**src/rtl/cnt_sched.sv**
```systemverilog
// Round-robin scheduler that time-shares one up/down counter among NREQ requesters.
// Each job loads the counter, runs it for a number of steps and reports the final count and rollovers.
module cnt_sched #(
  parameter int NREQ  = 4,
  parameter int WIDTH = 4,
  parameter int LENW  = 8,
  parameter int WRAPW = 4
) (
  input  logic                  clk,
  input  logic                  rst,
  input  logic [NREQ-1:0]       req,
  input  logic [NREQ*WIDTH-1:0] req_load,
  input  logic [NREQ-1:0]       req_down,
  input  logic [NREQ*LENW-1:0]  req_len,
  output logic [NREQ-1:0]       gnt,
  output logic [NREQ-1:0]       done,
  output logic [WIDTH-1:0]      res_count,
  output logic [WRAPW-1:0]      res_wraps,
  output logic                  busy,
  output logic                  cnt_load_en,
  output logic [WIDTH-1:0]      cnt_load,
  output logic                  cnt_down,
  input  logic [WIDTH-1:0]      cnt_count,
  input  logic                  cnt_rollover
);

  localparam int IDXW = (NREQ > 1) ? $clog2(NREQ) : 1;
  localparam logic [IDXW-1:0] LAST_IDX = IDXW'(NREQ - 1);

  localparam logic [1:0] S_IDLE = 2'd0;
  localparam logic [1:0] S_LOAD = 2'd1;
  localparam logic [1:0] S_RUN  = 2'd2;
  localparam logic [1:0] S_DONE = 2'd3;

  logic [1:0]       state_q,     state_d;
  logic [IDXW-1:0]  owner_q,     owner_d;
  logic [IDXW-1:0]  rr_ptr_q,    rr_ptr_d;
  logic [WIDTH-1:0] job_load_q,  job_load_d;
  logic             job_down_q,  job_down_d;
  logic [LENW-1:0]  job_len_q,   job_len_d;
  logic [LENW-1:0]  rem_q,       rem_d;
  logic [WRAPW-1:0] wraps_q,     wraps_d;
  logic [NREQ-1:0]  gnt_q,       gnt_d;
  logic [NREQ-1:0]  done_q,      done_d;
  logic [WIDTH-1:0] res_count_q, res_count_d;
  logic [WRAPW-1:0] res_wraps_q, res_wraps_d;
  logic             busy_q,      busy_d;

  logic [IDXW-1:0]  pick;
  logic             pick_vld;
  int               pick_i;

  // First pending requester at or after rr_ptr, scanning cyclically.
  always_comb begin
    int idx;
    // NOTE: every variable written here gets a default first, so no latch is inferred.
    pick     = '0;
    pick_vld = 1'b0;
    idx      = 0;
    for (int k = 0; k < NREQ; k++) begin
      idx = int'(rr_ptr_q) + k;
      if (idx >= NREQ) idx = idx - NREQ;
      if (!pick_vld && req[idx]) begin
        pick_vld = 1'b1;
        pick     = IDXW'(idx);
      end
    end
  end

  assign pick_i = int'(pick);

  always_comb begin
    state_d     = state_q;
    owner_d     = owner_q;
    rr_ptr_d    = rr_ptr_q;
    job_load_d  = job_load_q;
    job_down_d  = job_down_q;
    job_len_d   = job_len_q;
    rem_d       = rem_q;
    wraps_d     = wraps_q;
    gnt_d       = '0;
    done_d      = '0;
    res_count_d = res_count_q;
    res_wraps_d = res_wraps_q;
    case (state_q)
      S_IDLE: begin
        if (pick_vld) begin
          state_d       = S_LOAD;
          owner_d       = pick;
          job_load_d    = req_load[pick_i*WIDTH +: WIDTH];
          job_down_d    = req_down[pick_i];
          job_len_d     = req_len[pick_i*LENW +: LENW];
          gnt_d[pick_i] = 1'b1;
        end
      end
      S_LOAD: begin
        rem_d   = job_len_q;
        wraps_d = '0;
        if (job_len_q != '0) begin
          state_d = S_RUN;
        end else begin
          state_d         = S_DONE;
          done_d[owner_q] = 1'b1;
        end
      end
      S_RUN: begin
        rem_d = rem_q - LENW'(1);
        if (cnt_rollover && (wraps_q != '1)) wraps_d = wraps_q + WRAPW'(1);
        if (rem_q == LENW'(1)) begin
          state_d         = S_DONE;
          done_d[owner_q] = 1'b1;
        end
      end
      default: begin
        state_d     = S_IDLE;
        res_count_d = cnt_count;
        res_wraps_d = wraps_q;
        rr_ptr_d    = (owner_q == LAST_IDX) ? '0 : owner_q + IDXW'(1);
      end
    endcase
    busy_d = (state_d != S_IDLE);
  end

  // Outside LOAD/RUN the counter reloads its own value, which freezes it.
  always_comb begin
    cnt_load_en = 1'b1;
    cnt_load    = cnt_count;
    cnt_down    = 1'b0;
    case (state_q)
      S_LOAD: begin
        cnt_load = job_load_q;
        cnt_down = job_down_q;
      end
      S_RUN: begin
        cnt_load_en = 1'b0;
        cnt_down    = job_down_q;
      end
      default: ;
    endcase
  end

  // NOTE: sequential state uses non-blocking assignments so all registers update together.
  always_ff @(posedge clk or posedge rst) begin
    if (rst) begin
      state_q     <= S_IDLE;
      owner_q     <= '0;
      rr_ptr_q    <= '0;
      job_load_q  <= '0;
      job_down_q  <= 1'b0;
      job_len_q   <= '0;
      rem_q       <= '0;
      wraps_q     <= '0;
      gnt_q       <= '0;
      done_q      <= '0;
      res_count_q <= '0;
      res_wraps_q <= '0;
      busy_q      <= 1'b0;
    end else begin
      state_q     <= state_d;
      owner_q     <= owner_d;
      rr_ptr_q    <= rr_ptr_d;
      job_load_q  <= job_load_d;
      job_down_q  <= job_down_d;
      job_len_q   <= job_len_d;
      rem_q       <= rem_d;
      wraps_q     <= wraps_d;
      gnt_q       <= gnt_d;
      done_q      <= done_d;
      res_count_q <= res_count_d;
      res_wraps_q <= res_wraps_d;
      busy_q      <= busy_d;
    end
  end

  assign gnt       = gnt_q;
  assign done      = done_q;
  assign res_count = res_count_q;
  assign res_wraps = res_wraps_q;
  assign busy      = busy_q;

endmodule

```
**config.mk**
```make
export PLATFORM = asap7
export DESIGN_NAME = cnt_sched
export DESIGN_NICKNAME = d
export VERILOG_FILES = /design/src/rtl/cnt_sched.sv
export SDC_FILE = /design/constraint.sdc
export NUM_CORES = 1
export LEC_CHECK = 0
export BUFFER_PORTS_ARGS = -buffer_cell BUFx2_ASAP7_75t_R
export CORE_AREA = 3 3 13.1 12.3
export CORNER = TC
export DETAILED_ROUTE_END_ITERATION = 7
export DIE_AREA = 0 0 16.1 15.3
export PLACE_DENSITY = 0.79
export SYNTH_ARGS = -nofsm -noshare
export SYNTH_HDL_FRONTEND = slang
export SYNTH_SLANG_ARGS = --single-unit
```
**constraint.sdc**
```tcl
# times in ps, capacitances in fF
create_clock -name clk -period 275 [get_ports clk]
set_input_delay 68.75 -clock clk [delete_from_list [all_inputs] [get_ports clk]]
set_output_delay 68.75 -clock clk [all_outputs]
set_load 10 [all_outputs]
```
== Word level (Yosys, flattened, before mapping) ==
Cells that the tools add are included.
Storage, ports and cells
  output and inout port bits: 23
  flip-flop bits (word level): 48
Operators by class
  $add $sub $neg: 10
  multiplexer cells: 46
  $lt $le $gt $ge: 12
  reduce and logical (&&, ||, !) cells: 17
  eq/ne operators: 6
  shift-type cells: 2
Operators with widths (count)
  less-than comparator 32 x 4 -> 1 bit, second input constant: 4
  2-to-1 mux 32 bit: 4
  variable part select 32 x 6 -> 8 bit: 1
  2-to-1 mux 4 bit: 6
  2-to-1 mux 1 bit: 18
  one-hot mux 4 bit (2 select lines): 2
  one-hot mux 8 bit (2 select lines): 1
  variable part select 16 x 5 -> 4 bit: 1
  2-to-1 mux 2 bit: 7
  subtractor 3 x 3 -> 4 bit, second input constant: 3
  binary-select mux 1 bit (select 2 bit): 5
  greater-or-equal comparator 3 bit, second input constant: 3
  equality test 8 x 1 -> 1 bit, second input constant: 1
  nonzero test 8 bit: 1
  subtractor 8 x 1 -> 8 bit, second input constant: 1
  adder 2 x 2 -> 3 bit, second input constant: 2
  logical AND 1 bit: 6
  less-than comparator 2 x 3 -> 1 bit, second input constant: 2
  one-hot mux 2 bit (3 select lines): 1
  adder 4 x 1 -> 4 bit, second input constant: 1
  demux 1 bit (select 2 bit): 2
  equality test 2 bit, second input constant: 2
  greater-or-equal comparator 2 x 1 -> 1 bit, second input constant: 2
  != test 4 bit, second input constant: 1
  other kinds (12): 16

== Longest topological paths before layout ==
Gate-level depths: netlist of the first run.
  depth after elaboration: 21
  gate-level depth with buffers: 6
  depth with buffers taken out: 5

== Worst setup path after synthesis of the first run ==
OpenSTA, ideal clock, no wires.
  path type: flip-flop to output port
  start point: reg state_q[1]
  end point: out cnt_down
  path buffers: 0
  stages on the path, launching flop included: 4
  path slack: -30.1 ps
  data arrival time: 236.3 ps
  path through: DFFASRHQNx1 > INVx1 > NAND2x1 > AOI21x1
Between the ends
  longest elaborated chain between the ends: 3
  elaborated cells between the ends (all ways): 4
  those cells by class: eq/ne: 2; mux: 1; reduce/logical: 1
RTL lines
  start: declaration: RTL line 35  | logic [1:0] state_q, state_d;
  start signal: assignment: RTL line 159  | state_q <= state_d;
  equality test 2 bit or equality test 2 x 1 -> 1 bit (tied branches): RTL line 129  | case (state_q)
  OR reduction 2 bit (no source line) (*)
  2-to-1 mux 1 bit (*): RTL line 129
  end: declaration: RTL line 22  | output logic cnt_down,
Mark *: on every way between the ends. The rest lies on a longest branch, timed or not.

== Final worst setup path of the first run ==
  start point: reg state_q[0]
  end point: out cnt_load[3]
Between the ends
  longest elaborated chain between the ends: 2
RTL lines
  equality test 2 x 1 -> 1 bit: RTL line 129
  2-to-1 mux 4 bit: RTL line 129
  end: declaration: RTL line 21  | output logic [WIDTH-1:0] cnt_load,
No other way between the ends.

==> flow_summary_export.csv, run 1 <==
group,metric,value,unit
flow_run,cap_violations,0,
timing,setup_tns,-190,ps
timing,fin_ws,-41.9,ps
setup_path,cp.arrival,248,ps
route,viasPerCell,6.54,
floorplanning,start_util,0.483,
layout,area_growth,34.5,%
setup_path,critPathSlowestCell,"DFFASRHQNx1",
timing,rsz0062_at_grt,"yes",
power,p_per_area,25100,nW/um^2
setup_path,crit_type,"reg2out",
synth,synth_cell_types,32,
floorplanning,dieArea,246,sq um
layout,layout.nets,542,
floorplanning,die_h,15.3,um
global_routing,grt_usage,0.0525,
route,routedWlPerCell,2.04,um
layout,drive_gt1_frac,0.457,
synth,yosys.area.top_type_share,0.421,
timing,hold_viol,0,
placed_design,dp.cells,517,
synth,synth_cells,312,
status,status,"finished, violations left",
timing,final.min_clock_period,317,ps
layout,final_cell_mix,"85 x BUFx2, 48 x DFFASRHQNx1, 48 x TIEHIx1, 37 x INVx1, 33 x BUFx3",
route,num_vias,3566,
timing,drv_slew,0,
layout,final_cell_count_no_fill,545,
global_routing,overflow,0,
synth,synthesis.area,43.2,sq um
setup_path,path_buf_inv,3,
clocking,cts_root_buffer,"BUFx2",
timing,setup_viol,5,
layout,diodes,0,
timing,skew,6.37,ps
layout,layout_commonest_cell,"BUFx2",
floorplanning,ios,86,
route,wl_m4,260,um
global_routing,grt_first_pass_wirelength,1660,um
power,p_leak,41.2,nW
setup_path,start_kind,"flip-flop",
floorplanning,core,89.5,sq um
timing,tightestPinTransition,63.8,ps
global_routing,grt_pass1_vias,3210,
setup_path,cpMostUsedCell,"BUFx6f",
synth,seq_area_frac_synth,0.421,
setup_path,cp_top_family,"flip-flops",
timing,max_freq,3160,MHz
route,first_pass_iters,4,
clocking,path_clk_slew,39,ps
power,ir_drop,7.33,mV
synth,yosysWarnings,1,
synth,ys_seq_elements,48,
clocking,clock_latency,57,ps
floorplanning,std_cell_rows,33,
hold_path,worstHoldPathType,"in2async",
placed_design,io_buffers,85,
synth,synth_area_per_cell,0.139,sq um
route,wl_m3,494,um
clocking,cts_tree,"built",
synth,ys.flop_type,"DFFASRHQNx1",
route,drc,0,
route,drtIter0Drc,97,
clocking,cts_buffer_depth,2,
placed_design,gp_congestion,0.553,
synth,synth_top_cell_by_area,"DFFASRHQNx1",
setup_path,path_cells,"INVx1 > NAND2x1 > BUFx6f > NOR2x1 > AO21x1 > BUFx6f",
placed_design,dpl.hpwl,877,um
synth,ys_top_cells_by_area,"DFFASRHQNx1 42%, OA211x2 8.6%, AO21x1 6.1%",
global_routing,grt_max_degree,40,
clocking,cts_max_level,2,
clocking,clock_sinks,48,
timing,fin_crit_sh,1.15,
setup_path,rrSetupSlack,2,ps
setup_path,cpPeakStageDelay,67,ps
status,violations,"negative setup slack",
route,wl,1110,um
clocking,hold_buffers,0,
placed_design,post-place-ws,-7.89,ps
setup_path,crit_required,206,ps
setup_path,critPathCaptureType,"primary output",
floorplanning,die_x,16.1,um
route,ant_nets,0,
clocking,cts_buffers,5,
route,wl_m2,318,um
synth,ys_async_sr_fraction,1.00,
timing,max_slew_margin,0.801,
setup_path,cp_max_fo,5,
## cells by family after synthesis
group	share of synthesized area
AND/OR/NAND/NOR	0.196
other	0.00101
XOR/XNOR	0.0260
buffers and inverters	0.0718
flip-flops	0.421
AO/OA/AOI/OAI	0.284
## area by class of cell
cell class,count,area (sq um)
clock buffer,7,0.642
fill,483,31.3
inverter,39,1.76
multi-input combinational,207,22.2
sequential,48,18.2
tap,66,1.92
tie,48,2.10
timing repair buffer,130,11.4
## synthesized netlist by cell type (2+ instances only)
cell type	instances
AND4x1	8
DFFASRHQNx1	48
OAI21x1	3
NOR2x1	11
AND3x1	7
AO221x1	15
AOI221x1	2
OR2x2	4
INVx1	39
AOI21x1	4
AND2x2	17
NAND2x1	29
AO21x1	30
OR3x1	9
OA21x2	15
OR4x1	4
BUFx2	16
XNOR2x2	6
OA211x2	32
## report_power, final
part	switching, mW	internal [mW]	leakage (nW)	total, mW
Sequential	0.0823	0.331	8.36	0.413
Combinational	0.495	0.455	32.1	0.950
Clock	0.0615	0.0374	0.716	0.0989
Total	0.639	0.823	41.2	1.46
## metal layers
| layer | share of wire | global-route usage |
|---|---|---|
| M2 | 0.29 | 0.0850 |
| M3 | 0.44 | 0.0981 |
| M4 | 0.23 | 0.0601 |
| M5 | 0.035 | 0.0170 |
| M6 | 0 | 0 |
| M7 | 0 | 0 |
## state kept, by name (all words and copies together), names as in the netlist
signal / cells
busy: 1
done: 4
gnt: 4
job_down_q: 1
job_len_q: 8
job_load_q: 4
owner_q: 2
rem_q: 8
res_count: 4
res_wraps: 4
rr_ptr_q: 2
state_q: 2
wraps_q: 4
## stage by stage
step	power [mW]	cell area, sq um	hold slack, ps	utilization
final	1.46	58.2	12.7	0.650
after global routing	1.51	58.2	9.32	0.650
after CTS	1.43	57.2	11.6	0.639
after detailed placement	1.26	54.9	72.1	0.613
after global placement	1.25	54.9	72.3	0.613
after floorplan	1.11	45.3	68.6	-
## final timing paths
check | cells past startpoint | to | startpoint
worst max-delay path | 6 | cnt_load[3] | state_q[0]
worst min register to register | 2 | res_wraps[3] | res_wraps[3]
min in group clk | 3 | res_count[0] | cnt_count[0]
worst min-delay path | 2 | wraps_q[3] | rst
worst max register to register | 7 | job_len_q[2] | rr_ptr_q[1]
max in group asynchronous | 3 | done[0] | rst
## repair_timing
item | CTS | global route
setup buffers | 6 | 13
setup endpoints to repair | 19 | 21
resized for setup | 26 | 3
pin swaps | 3 | 3
gates cloned | 3 | 1
Note: power is estimated with default switching activity, not from simulation.
==> run 2: changes to the inputs <==
--- a/config.mk
+++ b/config.mk
@@ -6,11 +6,11 @@
 export NUM_CORES = 1
 export LEC_CHECK = 0
 export BUFFER_PORTS_ARGS = -buffer_cell BUFx2_ASAP7_75t_R
-export CORE_AREA = 3 3 13.1 12.3
+export CORE_AREA = 3 3 12.1 12.3
 export CORNER = TC
 export DETAILED_ROUTE_END_ITERATION = 7
-export DIE_AREA = 0 0 16.1 15.3
-export PLACE_DENSITY = 0.79
+export DIE_AREA = 0 0 15.1 15.3
+export PLACE_DENSITY = 0.83
 export SYNTH_ARGS = -nofsm -noshare
 export SYNTH_HDL_FRONTEND = slang
 export SYNTH_SLANG_ARGS = --single-unit
==> constraint.sdc (replaced) <==
# times in ps, capacitances in fF
create_clock -name clk -period 320 [get_ports clk]
set_input_delay 80 -clock clk [delete_from_list [all_inputs] [get_ports clk]]
set_output_delay 80 -clock clk [all_outputs]
set_load 10 [all_outputs]
==> flow_summary_export.csv, run 2 (same netlist as run 1, synthesis figures left out) <==
group,metric,value,unit
timing,fin_crit_sh,1.00,
floorplanning,die_x,15.1,um
floorplanning,std_cell_rows,33,
floorplanning,die_h,15.3,um
layout,area_growth,26.2,%
clocking,cts_root_buffer,"BUFx2",
route,drc,0,
setup_path,crit_required,240,ps
clocking,clock_sinks,48,
global_routing,overflow,0,
timing,hold_viol,0,
placed_design,dp.cells,502,
route,routedWlPerCell,2.04,um
power,p_per_area,21400,nW/um^2
setup_path,cpPeakStageDelay,73,ps
hold_path,worstHoldPathType,"in2reg",
power,ir_drop,5.11,mV
global_routing,grt_first_pass_wirelength,1640,um
floorplanning,core,80.8,sq um
timing,final.min_clock_period,321,ps
placed_design,io_buffers,85,
global_routing,grt_pass1_vias,3223,
timing,rsz0062_at_grt,"yes",
setup_path,start_kind,"flip-flop",
setup_path,path_cells,"INVx2 > NAND2x2 > NOR2x1 > AO21x1 > BUFx6f",
setup_path,cp_max_fo,5,
status,violations,"negative setup slack",
clocking,cts_tree,"built",
layout,layout_commonest_cell,"BUFx2",
placed_design,gp_congestion,0.565,
floorplanning,ios,86,
placed_design,dpl.hpwl,853,um
layout,diodes,0,
clocking,cts_max_level,2,
global_routing,grt_usage,0.0547,
setup_path,cp.arrival,241,ps
layout,final_cell_count_no_fill,514,
layout,design_area,54.5,sq um
route,first_pass_iters,4,
setup_path,critPathSlowestCell,"DFFASRHQNx1",
timing,max_slew_margin,0.327,
timing,setup_viol,5,
timing,skew,8.24,ps
layout,drive_gt1_frac,0.422,
setup_path,critPathCaptureType,"primary output",
global_routing,grt_max_degree,49,
layout,layout.nets,510,
route,ant_nets,0,
route,viasPerCell,6.66,
floorplanning,start_util,0.535,
timing,max_freq,3110,MHz
timing,tightestPinTransition,215,ps
setup_path,rr_worst_depth,5,
status,status,"finished, violations left",
clocking,cts_buffer_depth,2,
power,report.power.total,1.17,mW
placed_design,placedInstanceArea,52.9,sq um
clocking,cts_buffers,5,
clocking,clock_latency,59,ps
setup_path,crit_type,"reg2out",
route,num_vias,3423,
layout,top_regs,"job_len_q (8), rem_q (8)",
timing,fin_ws,-1.15,ps
floorplanning,dieArea,231,sq um
timing,finalHoldWorstSlack,56.6,ps
layout,final_cell_mix,"85 x BUFx2, 48 x DFFASRHQNx1, 48 x TIEHIx1, 36 x INVx1, 32 x OA211x2",
flow_run,cap_violations,0,
timing,drv_slew,0,
route,drtIter0Drc,125,
power,p_leak,36.0,nW
clocking,path_clk_slew,47,ps
hold_path,holdPathStages,3,
route,wl,1050,um
-- run 2: final timing paths --
kind	startpoint	end	slack [ps]
max	state_q[0]	cnt_load[1]	-1
min	cnt_count[0]	res_count[0]	57
max reg2reg	state_q[1]	rr_ptr_q[1]	23
min reg2reg	res_wraps[0]	res_wraps[0]	69
max in group asynchronous	rst	busy	206
min in group asynchronous	rst	res_wraps[1]	57
-- run 2: layout make-up --
class	instances	area (sq um)
clock buffer	7	0.642
clock inverter	1	0.0729
fill	447	26.3
inverter	39	1.75
multi-input combinational	207	22.1
sequential	48	18.2
tap	66	1.92
tie	48	2.10
timing repair buffer	98	7.77
-- run 2: power breakdown --
part	internal (mW)	switching (mW)	total [mW]
logic	0.317	0.402	0.719
registers	0.284	0.0735	0.358
clock network	0.0334	0.0556	0.0890
total	0.635	0.531	1.17
-- run 2: stage by stage --
step	TNS (ps)	setup slack [ps]	util
finish	-2.75	-1.15	0.675
global route	-44.5	-9.27	0.675
CTS	-46.9	-10.4	0.673
detailed placement	0	14.7	0.654
global placement	0	19.8	0.654
floorplan	0	3.68	-
-- run 2: critical path: cells and delay by family (launching register included) --
kind | cells | cell delay, ps
compound gates | 1 | 26
simple gates | 2 | 39
flops | 1 | 73
buf+inv | 2 | 44
-- run 2: timing repair --
item	4_1_cts	5_1_grt
pin swaps	1	0
setup buffers	2	1
setup endpoints to repair	6	6
gates cloned	1	0
hold buffers	0	0
resized for setup	22	1
-- run 2: layer usage --
| metal | up-vias | part of all wire | routed length, um | GRT usage |
|---|---|---|---|---|
| M4 | 38 | 0.25 | 259 | 0.0612 |
| M2 | 1785 | 0.27 | 279 | 0.0878 |
| M5 | 2 | 0.042 | 44 | 0.0164 |
| M3 | 268 | 0.44 | 466 | 0.105 |
| M1 | 1328 | - | - | - |
| M7 | - | 0.00095 | 1 | 0 |
| M6 | 2 | 0 | 0 | 0 |
==> run 3: changes to the inputs <==
--- a/config.mk
+++ b/config.mk
@@ -11,6 +11,8 @@
 export DETAILED_ROUTE_END_ITERATION = 7
 export DIE_AREA = 0 0 15.1 15.3
 export PLACE_DENSITY = 0.83
+export SETUP_SLACK_MARGIN = 20.0
+export SLEW_MARGIN = 25
 export SYNTH_ARGS = -nofsm -noshare
 export SYNTH_HDL_FRONTEND = slang
 export SYNTH_SLANG_ARGS = --single-unit
==> flow_summary_export.csv, run 3 (same netlist as run 1, synthesis figures left out) <==
group,metric,value,unit
clocking,cts_root_buffer,"BUFx2",
setup_path,crit_required,240,ps
power,power_frac_seq,0.300,
timing,fin_ws,0.630,ps
layout,final_util,0.687,
timing,final.min_clock_period,319,ps
power,switching_share,0.451,
timing,hold_viol,0,
setup_path,cpPeakStageDelay,67,ps
floorplanning,ios,86,
timing,fin_crit_sh,0.998,
timing,drv_slew,0,
setup_path,critPathCaptureType,"primary output",
layout,drive_gt1_frac,0.432,
layout,area_growth,28.4,%
floorplanning,core,80.8,sq um
power,p_per_area,21500,nW/um^2
setup_path,crit_type,"reg2out",
route,viasPerCell,6.65,
route,drc,0,
global_routing,grt_first_pass_wirelength,1660,um
floorplanning,die_h,15.3,um
timing,tightestPinTransition,202,ps
setup_path,start_kind,"flip-flop",
setup_path,cpMostUsedCell,"BUFx6f",
floorplanning,dieArea,231,sq um
timing,rsz0062_at_grt,"yes",
power,cell_internal_pwr,0.656,mW
global_routing,overflow,0,
timing,max_slew_margin,0.368,
clocking,clock_sinks,48,
layout,final_cell_mix,"86 x BUFx2, 48 x DFFASRHQNx1, 48 x TIEHIx1, 36 x INVx1, 32 x OA211x2",
power,p_comb_frac,0.629,
layout,layout_commonest_cell,"BUFx2",
clocking,clock_latency,55,ps
route,ant_nets,0,
layout,diodes,0,
setup_path,cp_max_fo,5,
route,wl,1070,um
floorplanning,start_util,0.535,
power,p_switching,0.539,mW
timing,skew,6.10,ps
setup_path,path_cells,"BUFx6f > NAND2x2 > NOR2x1 > AO21x1 > BUFx6f",
placed_design,dpl.hpwl,849,um
global_routing,grt_max_degree,49,
layout,design_area,55.5,sq um
global_routing,grt_pass1_vias,3249,
layout,final_cell_count_no_fill,520,
clocking,hold_buffers,0,
floorplanning,die_x,15.1,um
global_routing,grt_usage,0.0554,
placed_design,placedInstanceArea,53.0,sq um
route,num_vias,3456,
layout,top_regs,"job_len_q (8), rem_q (8)",
power,p_leak,37.1,nW
setup_path,cp.arrival,239,ps
placed_design,post-place-ws,16.0,ps
setup_path,critPathSlowestCell,"DFFASRHQNx1",
hold_path,worstHoldPathType,"in2reg",
route,drtIter0Drc,142,
clocking,cts_buffer_depth,2,
clocking,cts_max_level,2,
clocking,path_clk_slew,42,ps
route,routedWlPerCell,2.06,um
placed_design,dp.cells,502,
power,ir_drop,5.19,mV
placed_design,io_buffers,85,
timing,setup_tns,0,ps
status,status,"finished, final reports clean",
placed_design,gp_congestion,0.562,
timing,setup_viol,0,
layout,layout.nets,516,
flow_run,cap_violations,0,
floorplanning,std_cell_rows,33,
clocking,cts_tree,"built",
route,first_pass_iters,4,
layout,nFillCells,427,
power,clockPowerShare,0.071,
timing,max_freq,3130,MHz
clocking,cts_buffers,5,
-- run 3: worst max-delay path, delay by kind of cell, from the launching register on --
kind                   cells  cell delay [ps]
and+or+nand+nor            2               36
AOI/OAI and AO/OA          1               26
buffers and inverters      2               49
DFF                        1               67
-- run 3: power by group through the flow --
stage                     Combinational (mW)  Sequential [mW]  Clock (mW)
after global placement                 0.678            0.362           0
final                                  0.752            0.358      0.0850
after global routing                   0.787            0.363      0.0906
after floorplan                        0.598            0.356           0
after CTS                              0.744            0.357      0.0857
after detailed placement               0.687            0.365           0
-- run 3: path summary, 6_finish.rpt --
check                             start           end  slack [ps]  cells after the start
min reg2reg                res_count[3]  res_count[3]          69                      2
min                        cnt_count[2]  res_count[2]          59                      3
max                          state_q[1]   cnt_load[1]         0.6                      5
max in group asynchronous           rst      rem_q[1]         210                      2
min in group asynchronous           rst  res_wraps[2]          64                      2
max reg2reg                  state_q[0]   rr_ptr_q[1]          35                      6
-- run 3: layer usage --
layer,vias to the layer above,GRT usage,wire length [um]
M7,-,0,0
M6,0,0,0
M5,0,0.0162,41
M4,35,0.0612,246
M3,233,0.105,491
M2,1845,0.0922,291
M1,1343,-,-
-- run 3: through the flow --
stage / total power, mW / hold slack [ps]
6_report: 1.20 / 58.6
5_1_grt: 1.24 / 54.9
4_1_cts: 1.19 / 58.1
3_5_place_dp: 1.05 / 72.2
3_3_place_gp: 1.04 / 71.5
2_1_floorplan: 0.954 / 68.6
-- run 3: cell type report --
| cell class | instances | area [sq um] | share of cell area |
|---|---|---|---|
| Timing Repair Buffer | 103 | 8.46 | 0.152 |
| Clock buffer | 8 | 0.685 | 0.0123 |
| Inverter | 39 | 1.76 | 0.0318 |
| Multi-Input combinational cell | 208 | 22.4 | 0.403 |
| Tie cell | 48 | 2.10 | 0.0378 |
| Sequential cell | 48 | 18.2 | 0.328 |
| Tap cell | 66 | 1.92 | 0.0347 |
-- run 3: what timing repair did --
action / CTS / global route
gates resized for setup: 28 / 0
pin swaps: 2 / 1
setup buffers: 5 / 2
endpoints found under the hold margin: 0 / 0
setup endpoints to repair: 6 / 8
cloned: 2 / 1
